==> config.mk <==
export PLATFORM = asap7
export DESIGN_NAME = gzip_out_axis_bridge_flat
export DESIGN_NICKNAME = d
export VERILOG_FILES = /design/src/rtl/gzip_out_axis_bridge_pkg.sv /design/src/rtl/gzip_out_axis_bridge_if.sv /design/src/rtl/gzip_skid_fifo.sv /design/src/rtl/gzip_out_axis_bridge.sv /design/src/flat_wrapper.sv
export SDC_FILE = /design/constraint.sdc
export NUM_CORES = 1
export LEC_CHECK = 0
export BUFFER_PORTS_ARGS = -buffer_cell BUFx2_ASAP7_75t_R
export CORE_ASPECT_RATIO = 0.6
export CORE_MARGIN = 0.5
export CORE_UTILIZATION = 32
export CORNER = BC
export DETAILED_ROUTE_END_ITERATION = 7
export PLACE_DENSITY = 0.48
export SLEW_MARGIN = 30
export SYNTH_ARGS = -nofsm -noshare
export SYNTH_HDL_FRONTEND = slang
export SYNTH_SLANG_ARGS = --single-unit
==> constraint.sdc <==
# times in ps, capacitances in fF
create_clock -name clk -period 600 [get_ports clk]
set_input_delay 120 -clock clk [delete_from_list [all_inputs] [get_ports clk]]
set_output_delay 120 -clock clk [all_outputs]
set_load 0.5 [all_outputs]
==> src/rtl/gzip_out_axis_bridge_pkg.sv <==
// Shared definitions for the gzip output AXI-Stream bridge: FSM encoding,
// default sizes and a saturating counter helper.
package gzip_out_axis_bridge_pkg;

    typedef enum logic [1:0] {
        ST_IDLE   = 2'd0,
        ST_STREAM = 2'd1,
        ST_FLUSH  = 2'd2
    } state_e;

    localparam int GZIP_BUF_DEPTH  = 4;
    localparam int GZIP_DATA_WIDTH = 32;

    function automatic logic [31:0] sat_inc32(input logic [31:0] v);
        return (v == 32'hFFFF_FFFF) ? v : v + 32'd1;
    endfunction

endpackage

==> src/rtl/gzip_out_axis_bridge_if.sv <==
// Bundles the core-FIFO read port and the AXI-Stream master port of the bridge.
interface gzip_out_axis_bridge_if #(
    parameter int DATA_WIDTH = 32
);
    logic                  fifo_empty;
    logic                  fifo_rden;
    logic [DATA_WIDTH-1:0] fifo_data;
    logic                  fifo_last;

    // AXI-Stream: a beat transfers on a cycle with m_tvalid & m_tready; once
    // m_tvalid rises, m_tdata/m_tlast hold until that transfer happens.
    logic [DATA_WIDTH-1:0] m_tdata;
    logic                  m_tvalid;
    logic                  m_tready;
    logic                  m_tlast;

    modport master (
        input  fifo_empty, fifo_data, fifo_last, m_tready,
        output fifo_rden, m_tdata, m_tvalid, m_tlast
    );

    modport slave (
        output fifo_empty, fifo_data, fifo_last, m_tready,
        input  fifo_rden, m_tdata, m_tvalid, m_tlast
    );
endinterface

==> src/rtl/gzip_skid_fifo.sv <==
// Small circular FIFO that absorbs the one-cycle read latency of the core
// output FIFO so the stream side can run at full rate under backpressure.
module gzip_skid_fifo #(
    parameter int DEPTH = 4,
    parameter int WIDTH = 33
) (
    input  logic                     clk,
    input  logic                     rst_n,
    input  logic                     push_i,
    input  logic [WIDTH-1:0]         push_data_i,
    input  logic                     pop_i,
    output logic [WIDTH-1:0]         head_o,
    output logic [$clog2(DEPTH):0]   occ_o
);
    localparam int AW = $clog2(DEPTH);
    localparam logic [AW:0] FULL_OCC = (AW+1)'(DEPTH);

    logic [WIDTH-1:0] mem_q [DEPTH];
    logic [AW-1:0]    wr_ptr_q, wr_ptr_d;
    logic [AW-1:0]    rd_ptr_q, rd_ptr_d;
    logic [AW:0]      occ_q, occ_d;
    logic             push_ok, pop_ok;

    // Guards keep occupancy inside [0, DEPTH] even if a caller misbehaves.
    assign pop_ok  = pop_i && (occ_q != '0);
    assign push_ok = push_i && ((occ_q != FULL_OCC) || pop_ok);

    always_comb begin
        wr_ptr_d = wr_ptr_q;
        rd_ptr_d = rd_ptr_q;
        occ_d    = occ_q;
        if (push_ok) begin
            wr_ptr_d = wr_ptr_q + AW'(1);
        end
        if (pop_ok) begin
            rd_ptr_d = rd_ptr_q + AW'(1);
        end
        case ({push_ok, pop_ok})
            2'b10:   occ_d = occ_q + (AW+1)'(1);
            2'b01:   occ_d = occ_q - (AW+1)'(1);
            default: occ_d = occ_q;
        endcase
    end

    always_ff @(posedge clk or negedge rst_n) begin
        if (!rst_n) begin
            wr_ptr_q <= '0;
            rd_ptr_q <= '0;
            occ_q    <= '0;
        end else begin
            wr_ptr_q <= wr_ptr_d;
            rd_ptr_q <= rd_ptr_d;
            occ_q    <= occ_d;
        end
    end

    always_ff @(posedge clk) begin
        if (push_ok) begin
            mem_q[wr_ptr_q] <= push_data_i;
        end
    end

    assign head_o = mem_q[rd_ptr_q];
    assign occ_o  = occ_q;

endmodule

==> src/rtl/gzip_out_axis_bridge.sv <==
// Bridges the gzip core's read-latency-1 output FIFO onto an AXI-Stream master,
// keeping frames separated and reporting per-frame word counts plus an irq.
module gzip_out_axis_bridge
    import gzip_out_axis_bridge_pkg::*;
#(
    parameter int BUF_DEPTH  = GZIP_BUF_DEPTH,
    parameter int DATA_WIDTH = GZIP_DATA_WIDTH
) (
    input  logic                        clk,
    input  logic                        rst_n,
    gzip_out_axis_bridge_if.master      bus,
    output logic [31:0]                 frame_words,
    output logic [15:0]                 frame_count,
    output logic                        frame_done,
    output logic                        irq,
    input  logic                        irq_clear,
    output state_e                      state_o,
    output logic [$clog2(BUF_DEPTH):0]  occ_o
);
    localparam int OW = $clog2(BUF_DEPTH) + 1;
    localparam logic [OW-1:0] DEPTH_W = OW'(BUF_DEPTH);

    state_e              state_q, state_d;
    logic                inflight_q;
    logic                run_q;
    logic [31:0]         word_cnt_q, word_cnt_d;
    logic [31:0]         frame_words_q, frame_words_d;
    logic [15:0]         frame_count_q, frame_count_d;
    logic                frame_done_q, frame_done_d;
    logic                irq_q, irq_d;

    logic [OW-1:0]       occ;
    logic [DATA_WIDTH:0] head;
    logic                push, pop, tvalid, last_arriving, rden;

    assign tvalid        = (occ != '0);
    assign push          = inflight_q;
    assign pop           = tvalid & bus.m_tready;
    assign last_arriving = inflight_q & bus.fifo_last;

    // Reads depend only on registered state and FIFO inputs, never on
    // m_tready. The last_arriving term also stops the read that would
    // otherwise be issued in the cycle the tlast word lands, so no word of
    // the next frame can slip into the buffer behind it. run_q holds reads
    // off for the first cycle after reset release.
    assign rden = run_q
                & ~bus.fifo_empty
                & ((occ + OW'(inflight_q)) < DEPTH_W)
                & (state_q != ST_FLUSH)
                & ~last_arriving;

    gzip_skid_fifo #(
        .DEPTH (BUF_DEPTH),
        .WIDTH (DATA_WIDTH + 1)
    ) u_skid (
        .clk         (clk),
        .rst_n       (rst_n),
        .push_i      (push),
        .push_data_i ({bus.fifo_last, bus.fifo_data}),
        .pop_i       (pop),
        .head_o      (head),
        .occ_o       (occ)
    );

    // Head is masked while empty so the stream reads as zero at rest.
    assign bus.fifo_rden = rden;
    assign bus.m_tvalid  = tvalid;
    assign bus.m_tdata   = tvalid ? head[DATA_WIDTH-1:0] : '0;
    assign bus.m_tlast   = tvalid & head[DATA_WIDTH];

    always_comb begin
        state_d = state_q;
        case (state_q)
            ST_IDLE: begin
                if (push) begin
                    state_d = bus.fifo_last ? ST_FLUSH : ST_STREAM;
                end
            end
            ST_STREAM: begin
                if (push && bus.fifo_last) begin
                    state_d = ST_FLUSH;
                end
            end
            ST_FLUSH: begin
                if (pop && bus.m_tlast) begin
                    state_d = ST_IDLE;
                end
            end
            default: state_d = ST_IDLE;
        endcase
    end

    always_ff @(posedge clk or negedge rst_n) begin
        if (!rst_n) begin
            state_q <= ST_IDLE;
        end else begin
            state_q <= state_d;
        end
    end

    always_comb begin
        word_cnt_d    = word_cnt_q;
        frame_words_d = frame_words_q;
        frame_count_d = frame_count_q;
        frame_done_d  = 1'b0;
        if (pop) begin
            if (bus.m_tlast) begin
                frame_words_d = sat_inc32(word_cnt_q);
                word_cnt_d    = '0;
                frame_count_d = frame_count_q + 16'd1;
                frame_done_d  = 1'b1;
            end else begin
                word_cnt_d = sat_inc32(word_cnt_q);
            end
        end
        // A frame_done in the same cycle as irq_clear keeps the irq set.
        irq_d = frame_done_q | (irq_q & ~irq_clear);
    end

    always_ff @(posedge clk or negedge rst_n) begin
        if (!rst_n) begin
            inflight_q    <= 1'b0;
            run_q         <= 1'b0;
            word_cnt_q    <= '0;
            frame_words_q <= '0;
            frame_count_q <= '0;
            frame_done_q  <= 1'b0;
            irq_q         <= 1'b0;
        end else begin
            inflight_q    <= rden;
            run_q         <= 1'b1;
            word_cnt_q    <= word_cnt_d;
            frame_words_q <= frame_words_d;
            frame_count_q <= frame_count_d;
            frame_done_q  <= frame_done_d;
            irq_q         <= irq_d;
        end
    end

    assign frame_words = frame_words_q;
    assign frame_count = frame_count_q;
    assign frame_done  = frame_done_q;
    assign irq         = irq_q;
    assign state_o     = state_q;
    assign occ_o       = occ;

endmodule

==> src/flat_wrapper.sv <==
// flat-port wrapper written by rule: the top's interface ports become plain ports
module gzip_out_axis_bridge_flat import gzip_out_axis_bridge_pkg::*;
#(
    parameter int BUF_DEPTH  = GZIP_BUF_DEPTH,
    parameter int DATA_WIDTH = GZIP_DATA_WIDTH
)
  (clk, rst_n, frame_words, frame_count, frame_done, irq, irq_clear, state_o, occ_o, bus_fifo_empty, bus_fifo_data, bus_fifo_last, bus_m_tready, bus_fifo_rden, bus_m_tdata, bus_m_tvalid, bus_m_tlast);
  gzip_out_axis_bridge_if #(.DATA_WIDTH(DATA_WIDTH)) bus_i ();
  input  logic clk;
  input  logic rst_n;
  output logic [31:0] frame_words;
  output logic [15:0] frame_count;
  output logic frame_done;
  output logic irq;
  input  logic irq_clear;
  output state_e state_o;
  output logic [$clog2(BUF_DEPTH):0] occ_o;
  input wire logic [$bits(bus_i.fifo_empty)-1:0] bus_fifo_empty;
  input wire logic [$bits(bus_i.fifo_data)-1:0] bus_fifo_data;
  input wire logic [$bits(bus_i.fifo_last)-1:0] bus_fifo_last;
  input wire logic [$bits(bus_i.m_tready)-1:0] bus_m_tready;
  output wire logic [$bits(bus_i.fifo_rden)-1:0] bus_fifo_rden;
  output wire logic [$bits(bus_i.m_tdata)-1:0] bus_m_tdata;
  output wire logic [$bits(bus_i.m_tvalid)-1:0] bus_m_tvalid;
  output wire logic [$bits(bus_i.m_tlast)-1:0] bus_m_tlast;
  assign bus_i.fifo_empty = bus_fifo_empty;
  assign bus_i.fifo_data = bus_fifo_data;
  assign bus_i.fifo_last = bus_fifo_last;
  assign bus_i.m_tready = bus_m_tready;
  assign bus_fifo_rden = bus_i.fifo_rden;
  assign bus_m_tdata = bus_i.m_tdata;
  assign bus_m_tvalid = bus_i.m_tvalid;
  assign bus_m_tlast = bus_i.m_tlast;
  gzip_out_axis_bridge #(.BUF_DEPTH(BUF_DEPTH), .DATA_WIDTH(DATA_WIDTH)) u_core (.clk(clk), .rst_n(rst_n), .bus(bus_i), .frame_words(frame_words), .frame_count(frame_count), .frame_done(frame_done), .irq(irq), .irq_clear(irq_clear), .state_o(state_o), .occ_o(occ_o));
endmodule
==> results of run 1 <==
[cells by family (layout without fill, tap and decap cells)]
family	after synthesis	count (layout)	synth area share
other	1	94	0.000275
xor gates and xnor gates	37	37	0.0374
buffers and inverters	230	311	0.0807
DFF	225	225	0.463
and+or+nand+nor	316	316	0.179
AOI/OAI and AO/OA	362	362	0.239
[power by group]
group          switching [mW]  leakage [nW]  internal, mW  total, mW
Clock                   0.221          5.40         0.236      0.457
Sequential              0.207          30.6         0.948       1.16
Combinational           0.576          58.2         0.738       1.31
Total                    1.00          94.2          1.92       2.93
[sequential cells by signal (all words and copies together) (netlist names)]
register                cells
u_core.u_skid.mem_q       132
u_core.frame_words         32
u_core.word_cnt_q          32
u_core.frame_count         16
u_core.u_skid.occ_o         3
u_core.state_o              2
u_core.u_skid.rd_ptr_q      2
u_core.u_skid.wr_ptr_q      2
u_core.frame_done           1
u_core.inflight_q           1
u_core.irq                  1
u_core.run_q                1
[critical path, cell delays in order, from the launching register on]
cell and delay [ps]:
DFFASRHQNx1 43, INVx1 80, AO211x2 44, NAND2x1 30
AND2x2 27, BUFx2 14
[final cells by class]
class / instances / area, sq um
clock buffers: 18 / 4.90
clock inverters: 6 / 0.846
fillers: 2400 / 311
inverters: 150 / 6.56
multi-input cells: 715 / 72.5
flip-flops and latches: 225 / 73.7
well taps: 158 / 4.61
tie cells: 94 / 4.11
repair buffers: 137 / 10.2
[cell usage in the layout, fill, tap and decap left out, types with 2 or more instances in the layout]
cell type      n
AND2x2        17
AND3x1        12
BUFx3          8
OAI22x1        2
AO221x1        3
OA21x2        53
OR2x2         12
AOI221x1       2
AOI21x1       14
AO21x1       165
AOI22x1       20
INVx1        150
TIEHIx1       94
AO211x2        2
AO22x1         9
BUFx6f         2
OR5x1          7
BUFx8          4
DFFHQNx1     132
NAND2x1       74
BUFx2        127
AND3x2         2
OAI21x1       18
XOR2x2         5
BUFx16f       12
OR3x1         27
INVx5          2
OA211x2       71
XNOR2x2       31
OR4x1         17
NOR2x1       142
DFFASRHQNx1   93
INVx3          2
NOR3x1         2
[how the worst min path moves through the flow]
stage | end | slack (ps) | cells past startpoint
after CTS | u_core.irq$_DFF_PN0_ | 38 | 1
after global routing | u_core.irq$_DFF_PN0_ | 39 | 1
after detailed placement | u_core.irq$_DFF_PN0_ | 38 | 1
after floorplan | u_core.irq$_DFF_PN0_ | 36 | 1
after global placement | u_core.irq$_DFF_PN0_ | 37 | 1
final | u_core.irq$_DFF_PN0_ | 38 | 1
[per-layer routing]
layer | part of all wire | GRT usage | vias up
M1 | - | - | 4106
M2 | 0.49 | 0.198 | 5873
M3 | 0.42 | 0.124 | 402
M4 | 0.058 | 0.0179 | 115
M5 | 0.033 | 0.0161 | 2
M6 | 0 | 0 | 0
M7 | 0 | 0 | -
==> impl_metrics.py, run 1 <==
metrics = {
    "status": {
        "status": "finished clean",
    },
    "routing": {
        "vias": 10500,
        "wl_m2_microns": 1620,
        "route.detailed.drc": 0,
        "ant_nets": 0,
        "wl_microns": 3300,
        "firstDrtPassIters": 4,
        "m4WireLength_microns": 192,
        "wl_m3_microns": 1380,
        "wl_per_cell_microns": 2.19,
        "first_iter_violations": 241,
        "vias_per_cell": 6.98,
    },
    "sta": {
        "slew_headroom": 0.0618,
        "finalCriticalPeriod_ps": 426,
        "tightest_slew_ps": 300,
        "final.setup.worst_slack_ps": 174,
        "rsz0062_at_grt": "no",
        "hold_ws_ps": 37.7,
        "setup-tns-final_ps": 0,
        "clock_skew_ps": 7.46,
        "hold_viol": 0,
        "max_freq_mhz": 2350,
        "drv_slew": 0,
        "final-setup-viol-count": 0,
        "timing.final.crit_share": 0.710,
    },
    "synthesis": {
        "synthCells": 1171,
        "post_synth_num_cell_types": 38,
        "yosys-top-cells-count": "165 x AO21x1, 150 x INVx1, 142 x NOR2x1",
        "synth-main-ff-cell": "DFFHQNx1",
        "yosysWarnings": 1,
        "synthTopCellsByArea": "DFFHQNx1 24%, DFFASRHQNx1 22%, AO21x1 9.1%, NOR2x1 7.8%, OA211x2 5.2%",
        "synth_top_area_share": 0.242,
        "synth_area_sq_um": 159,
        "yosysMostFrequentCell": "AO21x1",
        "yosysSeqAreaShare": 0.463,
        "ys_async_sr_fraction": 0.413,
        "avgSynthCellArea_sq_um": 0.136,
        "ys_ff_latch": 225,
        "yosysTopAreaCell": "DFFHQNx1",
    },
    "cts": {
        "clock-sinks": 225,
        "cts_tree": "built",
        "htreeDepth": 1,
        "cts.path.max_buffers": 3,
        "clk_pin_slew_ps": 15,
        "cts-resized-gates": 0,
        "cts_buffers": 14,
        "cts_hold_buf": 0,
        "postCtsSetupBuffers": 0,
        "clk_latency_ps": 64,
        "clock-root-buffer": "BUFx8",
    },
    "place": {
        "dp_cells": 1479,
        "place.gp.congestion": 0.523,
        "port_buffers": 127,
        "dpl_cell_area_sq_um": 172,
        "place_ws_ps": 201,
        "dp_hpwl_microns": 2100,
    },
    "worst_setup_path": {
        "arrival_ps": 306,
        "endpoint": "bus_m_tlast",
        "worstReg2RegEnd": "u_core.frame_count[6]$_DFFE_PN0P_",
        "crit_path_start_kind": "register",
        "cp-end-kind": "primary output",
        "crit_start": "u_core.u_skid.rd_ptr_q[0]$_DFFE_PN0P_",
        "ff2ff_setup_slack_ps": 203,
        "r2r_start": "u_core.u_skid.occ_o[1]$_DFFE_PN0P_",
        "critPathMaxFanout": 34,
        "crit_required_ps": 480,
        "reg2regPathDepth": 8,
        "setup.worst_path.class": "reg -> out",
    },
    "die": {
        "die_w_microns": 29.8,
        "core_sq_um": 489,
        "initial_utilization": 0.326,
        "die_area_sq_um": 544,
        "io_pins": 128,
        "die_h_microns": 18.3,
        "rows": 63,
    },
    "layout": {
        "antenna_cells": 0,
        "layout-drive-gt1-share": 0.267,
        "finalNonFillerCells": 1503,
        "fin_area_sq_um": 178,
        "fin_util": 0.363,
        "final_nets": 1375,
        "syn2layout_area_growth_pct": 11.6,
    },
    "power_and_ir_drop": {
        "power_density_nw_per_um2": 16500,
        "finalPower_mw": 2.93,
        "p_leak_nw": 94.2,
        "ir_drop_mv": 5.15,
    },
    "global_route": {
        "grt_usage": 0.0722,
        "grt_max_degree": 94,
        "overflow": 0,
        "grt_pass1_wl_microns": 5090,
        "grt_pass1_vias": 9397,
    },
    "run": {
        "maxCapViolations": 0,
    },
    "min_path": {
        "hp-class": "reg -> reg",
        "hold_start": "u_core.frame_done$_DFF_PN0_",
    },
}
Power figures use the tool's default switching activity.
==> run 2, diff against run 1 <==
==> constraint.sdc (replaced) <==
# times in ps, capacitances in fF
create_clock -name clk -period 440 [get_ports clk]
set_input_delay 88 -clock clk [delete_from_list [all_inputs] [get_ports clk]]
set_output_delay 88 -clock clk [all_outputs]
set_load 0.5 [all_outputs]
==> run 2 against run 1 <==
- critical path type unchanged
- non-clock buffer count grew 8
- core utilization increased by 0.17 points
- cell count increased by 0.53%
- die area unchanged
- largest power group unchanged
- flip-flop and latch count unchanged
- cell area grew 0.48%
==> impl_metrics.py, run 2 (same netlist as run 1, synthesis figures left out) <==
metrics = {
    "power_and_ir_drop": {
        "ir_drop_mv": 6.94,
        "finalPower_mw": 3.99,
        "p_int_mw": 2.61,
        "p_seq_frac": 0.395,
        "clock_power_share": 0.154,
        "switching_share": 0.345,
        "power_frac_comb": 0.451,
        "power_density_nw_per_um2": 22400,
        "p_sw_mw": 1.38,
        "p_leak_nw": 95.2,
    },
    "cts": {
        "htreeDepth": 1,
        "cts_buffers": 14,
        "clock-root-buffer": "BUFx8",
        "cts_hold_buf": 0,
        "cts.path.max_buffers": 3,
        "clk_latency_ps": 65,
        "cts_tree": "built",
        "cts-resized-gates": 0,
        "clk_pin_slew_ps": 17,
        "clock-sinks": 225,
        "postCtsSetupBuffers": 0,
    },
    "routing": {
        "vias_per_cell": 6.94,
        "vias": 10500,
        "route.detailed.drc": 0,
        "wl_per_cell_microns": 2.24,
        "ant_nets": 0,
        "firstDrtPassIters": 4,
        "m4WireLength_microns": 172,
        "wl_m2_microns": 1720,
        "wl_m3_microns": 1370,
        "wl_microns": 3380,
        "first_iter_violations": 197,
    },
    "global_route": {
        "grt_pass1_wl_microns": 5240,
        "grt_max_degree": 102,
        "grt_pass1_vias": 9553,
        "overflow": 0,
        "grt_usage": 0.0743,
    },
    "sta": {
        "tightest_slew_ps": 214,
        "timing.final.crit_share": 0.876,
        "setup-tns-final_ps": 0,
        "rsz0062_at_grt": "no",
        "drv_slew": 0,
        "slew_headroom": 0.331,
        "final-setup-viol-count": 0,
        "finalCriticalPeriod_ps": 386,
        "hold_viol": 0,
        "clock_skew_ps": 8.43,
        "hold_ws_ps": 28.5,
        "max_freq_mhz": 2590,
    },
    "layout": {
        "fin_area_sq_um": 178,
        "final_common_cell": "AO21x1",
        "largest-register": "u_core.u_skid.mem_q",
        "layout_common_cells": "165 x AO21x1, 150 x INVx1, 142 x NOR2x1, 132 x DFFHQNx1, 127 x BUFx2",
        "layout-drive-gt1-share": 0.271,
        "largest_reg_flops": 132,
        "final_nets": 1383,
        "syn2layout_area_growth_pct": 12.1,
        "antenna_cells": 0,
    },
    "worst_setup_path": {
        "setup.worst_path.class": "reg -> out",
        "crit_path_start_kind": "register",
        "crit_required_ps": 352,
        "cp_slowest_stage_delay_ps": 53,
        "critPathMaxFanout": 101,
        "critPathSlowestCell": "DFFASRHQNx1",
        "cp_cell_sequence": "BUFx6f, NAND2x1, OA211x2, OA21x2, BUFx2",
        "cp-end-kind": "primary output",
        "arrival_ps": 298,
    },
    "die": {
        "io_pins": 128,
        "die_w_microns": 29.8,
        "die_h_microns": 18.3,
        "rows": 63,
        "core_sq_um": 489,
        "die_area_sq_um": 544,
        "initial_utilization": 0.326,
    },
    "place": {
        "port_buffers": 127,
        "dp_hpwl_microns": 2220,
        "place.gp.congestion": 0.526,
        "dpl_cell_area_sq_um": 173,
    },
    "status": {
        "status": "finished clean",
    },
    "min_path": {
        "hp-class": "in -> async",
    },
    "run": {
        "maxCapViolations": 0,
    },
}
run 2: changes by cell type in the layout (fill, tap and decap cells not counted):
cell    before  now
BUFx3        8   12
BUFx6f       2    6
BUFx5        0    1
BUFx8        4    3
INVx3        2    3
INVx5        2    1
run 2: per-stage QoR:
step | util | worst slack, ps | std cells
floorplan | - | 198 | 1264
global placement | 0.353 | 127 | 1487
detailed placement | 0.353 | 123 | 1487
CTS | 0.365 | 64.7 | 1511
global route | 0.365 | 46.8 | 1511
finish | 0.365 | 54.5 | 1511
run 2: power groups by stage:
stage               Clock, mW  Sequential [mW]  Combinational [mW]
floorplan                   0             1.56                1.49
detailed placement          0             1.60                1.81
global route            0.652             1.60                1.91
finish                  0.615             1.57                1.80
global placement            0             1.60                1.80
CTS                     0.631             1.58                1.81
run 2: final timing paths:
check	from	endpoint	slack, ps	cells after the start
min in group clk	irq_clear	u_core.irq$_DFF_PN0_	29	2
setup / recovery	u_core.u_skid.rd_ptr_q[1]$_DFFE_PN0P_	bus_m_tdata[24]	54	5
max in group asynchronous	rst_n	u_core.inflight_q$_DFF_PN0_	317	2
hold reg to reg	u_core.frame_done$_DFF_PN0_	u_core.irq$_DFF_PN0_	38	1
hold / removal	rst_n	u_core.frame_count[3]$_DFFE_PN0P_	28	1
setup reg to reg	u_core.u_skid.occ_o[1]$_DFFE_PN0P_	u_core.frame_count[6]$_DFFE_PN0P_	115	7
run 2: layout make-up:
| class | instances | area [sq um] |
|---|---|---|
| Fill cell | 2395 | 310 |
| Sequential cell | 225 | 73.7 |
| Multi-Input combinational cell | 715 | 72.5 |
| Timing Repair Buffer | 145 | 11.2 |
| Inverter | 150 | 6.56 |
| Clock buffer | 18 | 4.84 |
| Tap cell | 158 | 4.61 |
| Tie cell | 94 | 4.11 |
| Clock inverter | 6 | 0.816 |
run 2: routing by layer:
layer	vias to the layer above	share of wire	GRT usage
M1	4122	-	-
M2	5867	0.51	0.207
M3	378	0.41	0.126
M4	114	0.051	0.0170
M5	0	0.035	0.0165
M6	0	0	0
M7	-	0	0
run 2: critical path: cells and delay by family, from the launching register on:
kind | cells | cell delay, ps
buffers and inverters | 2 | 40
AND/OR/NAND/NOR | 1 | 35
flip-flops | 1 | 53
AO/OA/AOI/OAI | 2 | 41
==> run 3, diff against run 2 <==
--- a/config.mk
+++ b/config.mk
@@ -12,6 +12,7 @@
 export CORNER = BC
 export DETAILED_ROUTE_END_ITERATION = 7
 export PLACE_DENSITY = 0.48
+export RECOVER_POWER = 100
 export SLEW_MARGIN = 30
 export SYNTH_ARGS = -nofsm -noshare
 export SYNTH_HDL_FRONTEND = slang
==> run 3 against run 2 <==
- highest routed layer unchanged
- largest cell class unchanged
- sequential power hardly changed
- clock power hardly changed
- first-iteration DRC count is 19% higher
- core utilization is 0.14 points lower
- count of clock-buffer cells in the layout stayed put
- power hardly changed
- clock skew hardly changed
- the run now ends with slew limit unresolved
- die area stayed put
- register-to-register slack worse by 37 ps
==> impl_metrics.py, run 3 (same netlist as run 1, synthesis figures left out) <==
metrics = {
    "sta": {
        "clock_skew_ps": 8.39,
        "setup-tns-final_ps": 0,
        "final-setup-viol-count": 0,
        "drv_slew": 44,
        "timing.final.crit_share": 0.884,
        "max_freq_mhz": 2570,
        "tightest_slew_ps": 342,
        "final.setup.worst_slack_ps": 51.2,
        "rsz0062_at_grt": "no",
        "finalCriticalPeriod_ps": 389,
        "hold_viol": 0,
        "slew_headroom": -0.0679,
    },
    "routing": {
        "first_iter_violations": 235,
        "route.detailed.drc": 0,
        "ant_nets": 0,
        "firstDrtPassIters": 4,
        "vias": 10500,
        "wl_per_cell_microns": 2.24,
        "wl_microns": 3380,
        "vias_per_cell": 6.98,
    },
    "cts": {
        "clk_latency_ps": 65,
        "clk_pin_slew_ps": 17,
        "htreeDepth": 1,
        "clock-root-buffer": "BUFx8",
        "postCtsSetupBuffers": 0,
        "cts_buffers": 14,
        "cts_tree": "built",
        "cts.path.max_buffers": 3,
        "cts_hold_buf": 0,
        "clock-sinks": 225,
        "cts-resized-gates": 0,
    },
    "global_route": {
        "grt_pass1_wl_microns": 5240,
        "overflow": 0,
        "grt_usage": 0.0743,
        "grt_pass1_vias": 9553,
        "grt_max_degree": 102,
    },
    "power_and_ir_drop": {
        "p_seq_frac": 0.395,
        "power_frac_comb": 0.451,
        "clock_power_share": 0.154,
        "power_density_nw_per_um2": 22400,
        "switching_share": 0.345,
        "p_int_mw": 2.61,
        "finalPower_mw": 3.99,
        "p_sw_mw": 1.37,
        "ir_drop_mv": 6.92,
        "p_leak_nw": 94.0,
    },
    "die": {
        "die_h_microns": 18.3,
        "io_pins": 128,
        "die_w_microns": 29.8,
        "rows": 63,
        "die_area_sq_um": 544,
        "initial_utilization": 0.326,
        "core_sq_um": 489,
    },
    "status": {
        "status": "finished, violations left",
        "violations": "slew limit",
    },
    "layout": {
        "final_common_cell": "AO21x1",
        "n_fill_cell": 2399,
        "multi_input_area_sq_um": 72.3,
        "final_nets": 1383,
        "syn2layout_area_growth_pct": 11.7,
        "largest_reg_flops": 132,
        "regArea_sq_um": 73.7,
        "fin_util": 0.364,
        "largest-register": "u_core.u_skid.mem_q",
        "antenna_cells": 0,
        "layout_common_cells": "165 x AO21x1, 150 x INVx1, 142 x NOR2x1, 142 x BUFx2, 132 x DFFHQNx1",
        "layout-drive-gt1-share": 0.268,
    },
    "min_path": {
        "hp-class": "in -> async",
    },
    "run": {
        "maxCapViolations": 0,
    },
    "worst_setup_path": {
        "cp-end-kind": "primary output",
        "crit_path_start_kind": "register",
        "setup.worst_path.class": "reg -> out",
        "critPathMaxFanout": 101,
        "crit_required_ps": 352,
        "arrival_ps": 301,
        "ff2ff_setup_slack_ps": 77,
    },
    "place": {
        "place.gp.congestion": 0.526,
        "port_buffers": 127,
        "dp_hpwl_microns": 2220,
        "place_ws_ps": 123,
    },
}
run 3: cell types whose count changed in the layout (fill, tap and decap cells not counted), moves of 2 or more:
cell,previous run,this run
AND3x1,12,14
AND3x2,2,0
BUFx2,127,142
BUFx3,12,2
BUFx6f,6,1
run 3: power by group through the flow:
stage                     clock [mW]  sequential (mW)  combinational, mW
after floorplan                    0             1.56               1.49
after global placement             0             1.60               1.80
after detailed placement           0             1.60               1.81
after CTS                      0.631             1.58               1.81
after global routing           0.652             1.59               1.91
final                          0.615             1.57               1.80
run 3: worst max-delay path, stage by stage, from the launching register on:
cell	delay, ps
DFFASRHQNx1	53
BUFx6f	28
NAND2x1	35
OA211x2	24
OA21x2	17
BUFx2	13
run 3: layer usage:
layer / GRT usage / wire length (microns) / vias up / part of all wire
M7: 0 / 0 / - / 0
M4: 0.0170 / 162 / 114 / 0.048
M1: - / - / 4123 / -
M3: 0.126 / 1390 / 360 / 0.41
M5: 0.0165 / 118 / 0 / 0.035
M2: 0.207 / 1720 / 5943 / 0.51
M6: 0 / 0 / 0 / 0
run 3: area by class of cell:
type | count | share of cell area
Sequential cell | 225 | 0.415
Multi-Input combinational cell | 715 | 0.407
Timing Repair Buffer | 145 | 0.0601
Inverter | 150 | 0.0369
Clock buffer | 18 | 0.0272
Tap cell | 158 | 0.0259
Tie cell | 94 | 0.0231
Clock inverter | 6 | 0.00460
run 3: path summary, 6_finish.rpt:
| check | start | cells after the start | endpoint |
|---|---|---|---|
| worst min register to register | u_core.frame_done$_DFF_PN0_ | 1 | u_core.irq$_DFF_PN0_ |
| worst max register to register | u_core.u_skid.occ_o[1]$_DFFE_PN0P_ | 7 | u_core.u_skid.mem_q[0][20]$_DFFE_PP_ |
| worst min-delay path | rst_n | 1 | u_core.frame_count[3]$_DFFE_PN0P_ |
| min in group clk | irq_clear | 2 | u_core.irq$_DFF_PN0_ |
| worst max-delay path | u_core.u_skid.rd_ptr_q[1]$_DFFE_PN0P_ | 5 | bus_m_tdata[24] |
| max in group asynchronous | rst_n | 2 | u_core.u_skid.occ_o[2]$_DFFE_PN0P_ |
run 3: through the flow:
step	std cells	cell area [sq um]	hold WS (ps)
floorplan	1264	163	35.7
detailed placement	1487	173	38.1
global route	1511	178	23.9
global placement	1487	173	37.5
CTS	1511	178	25.5
finish	1511	178	27.8
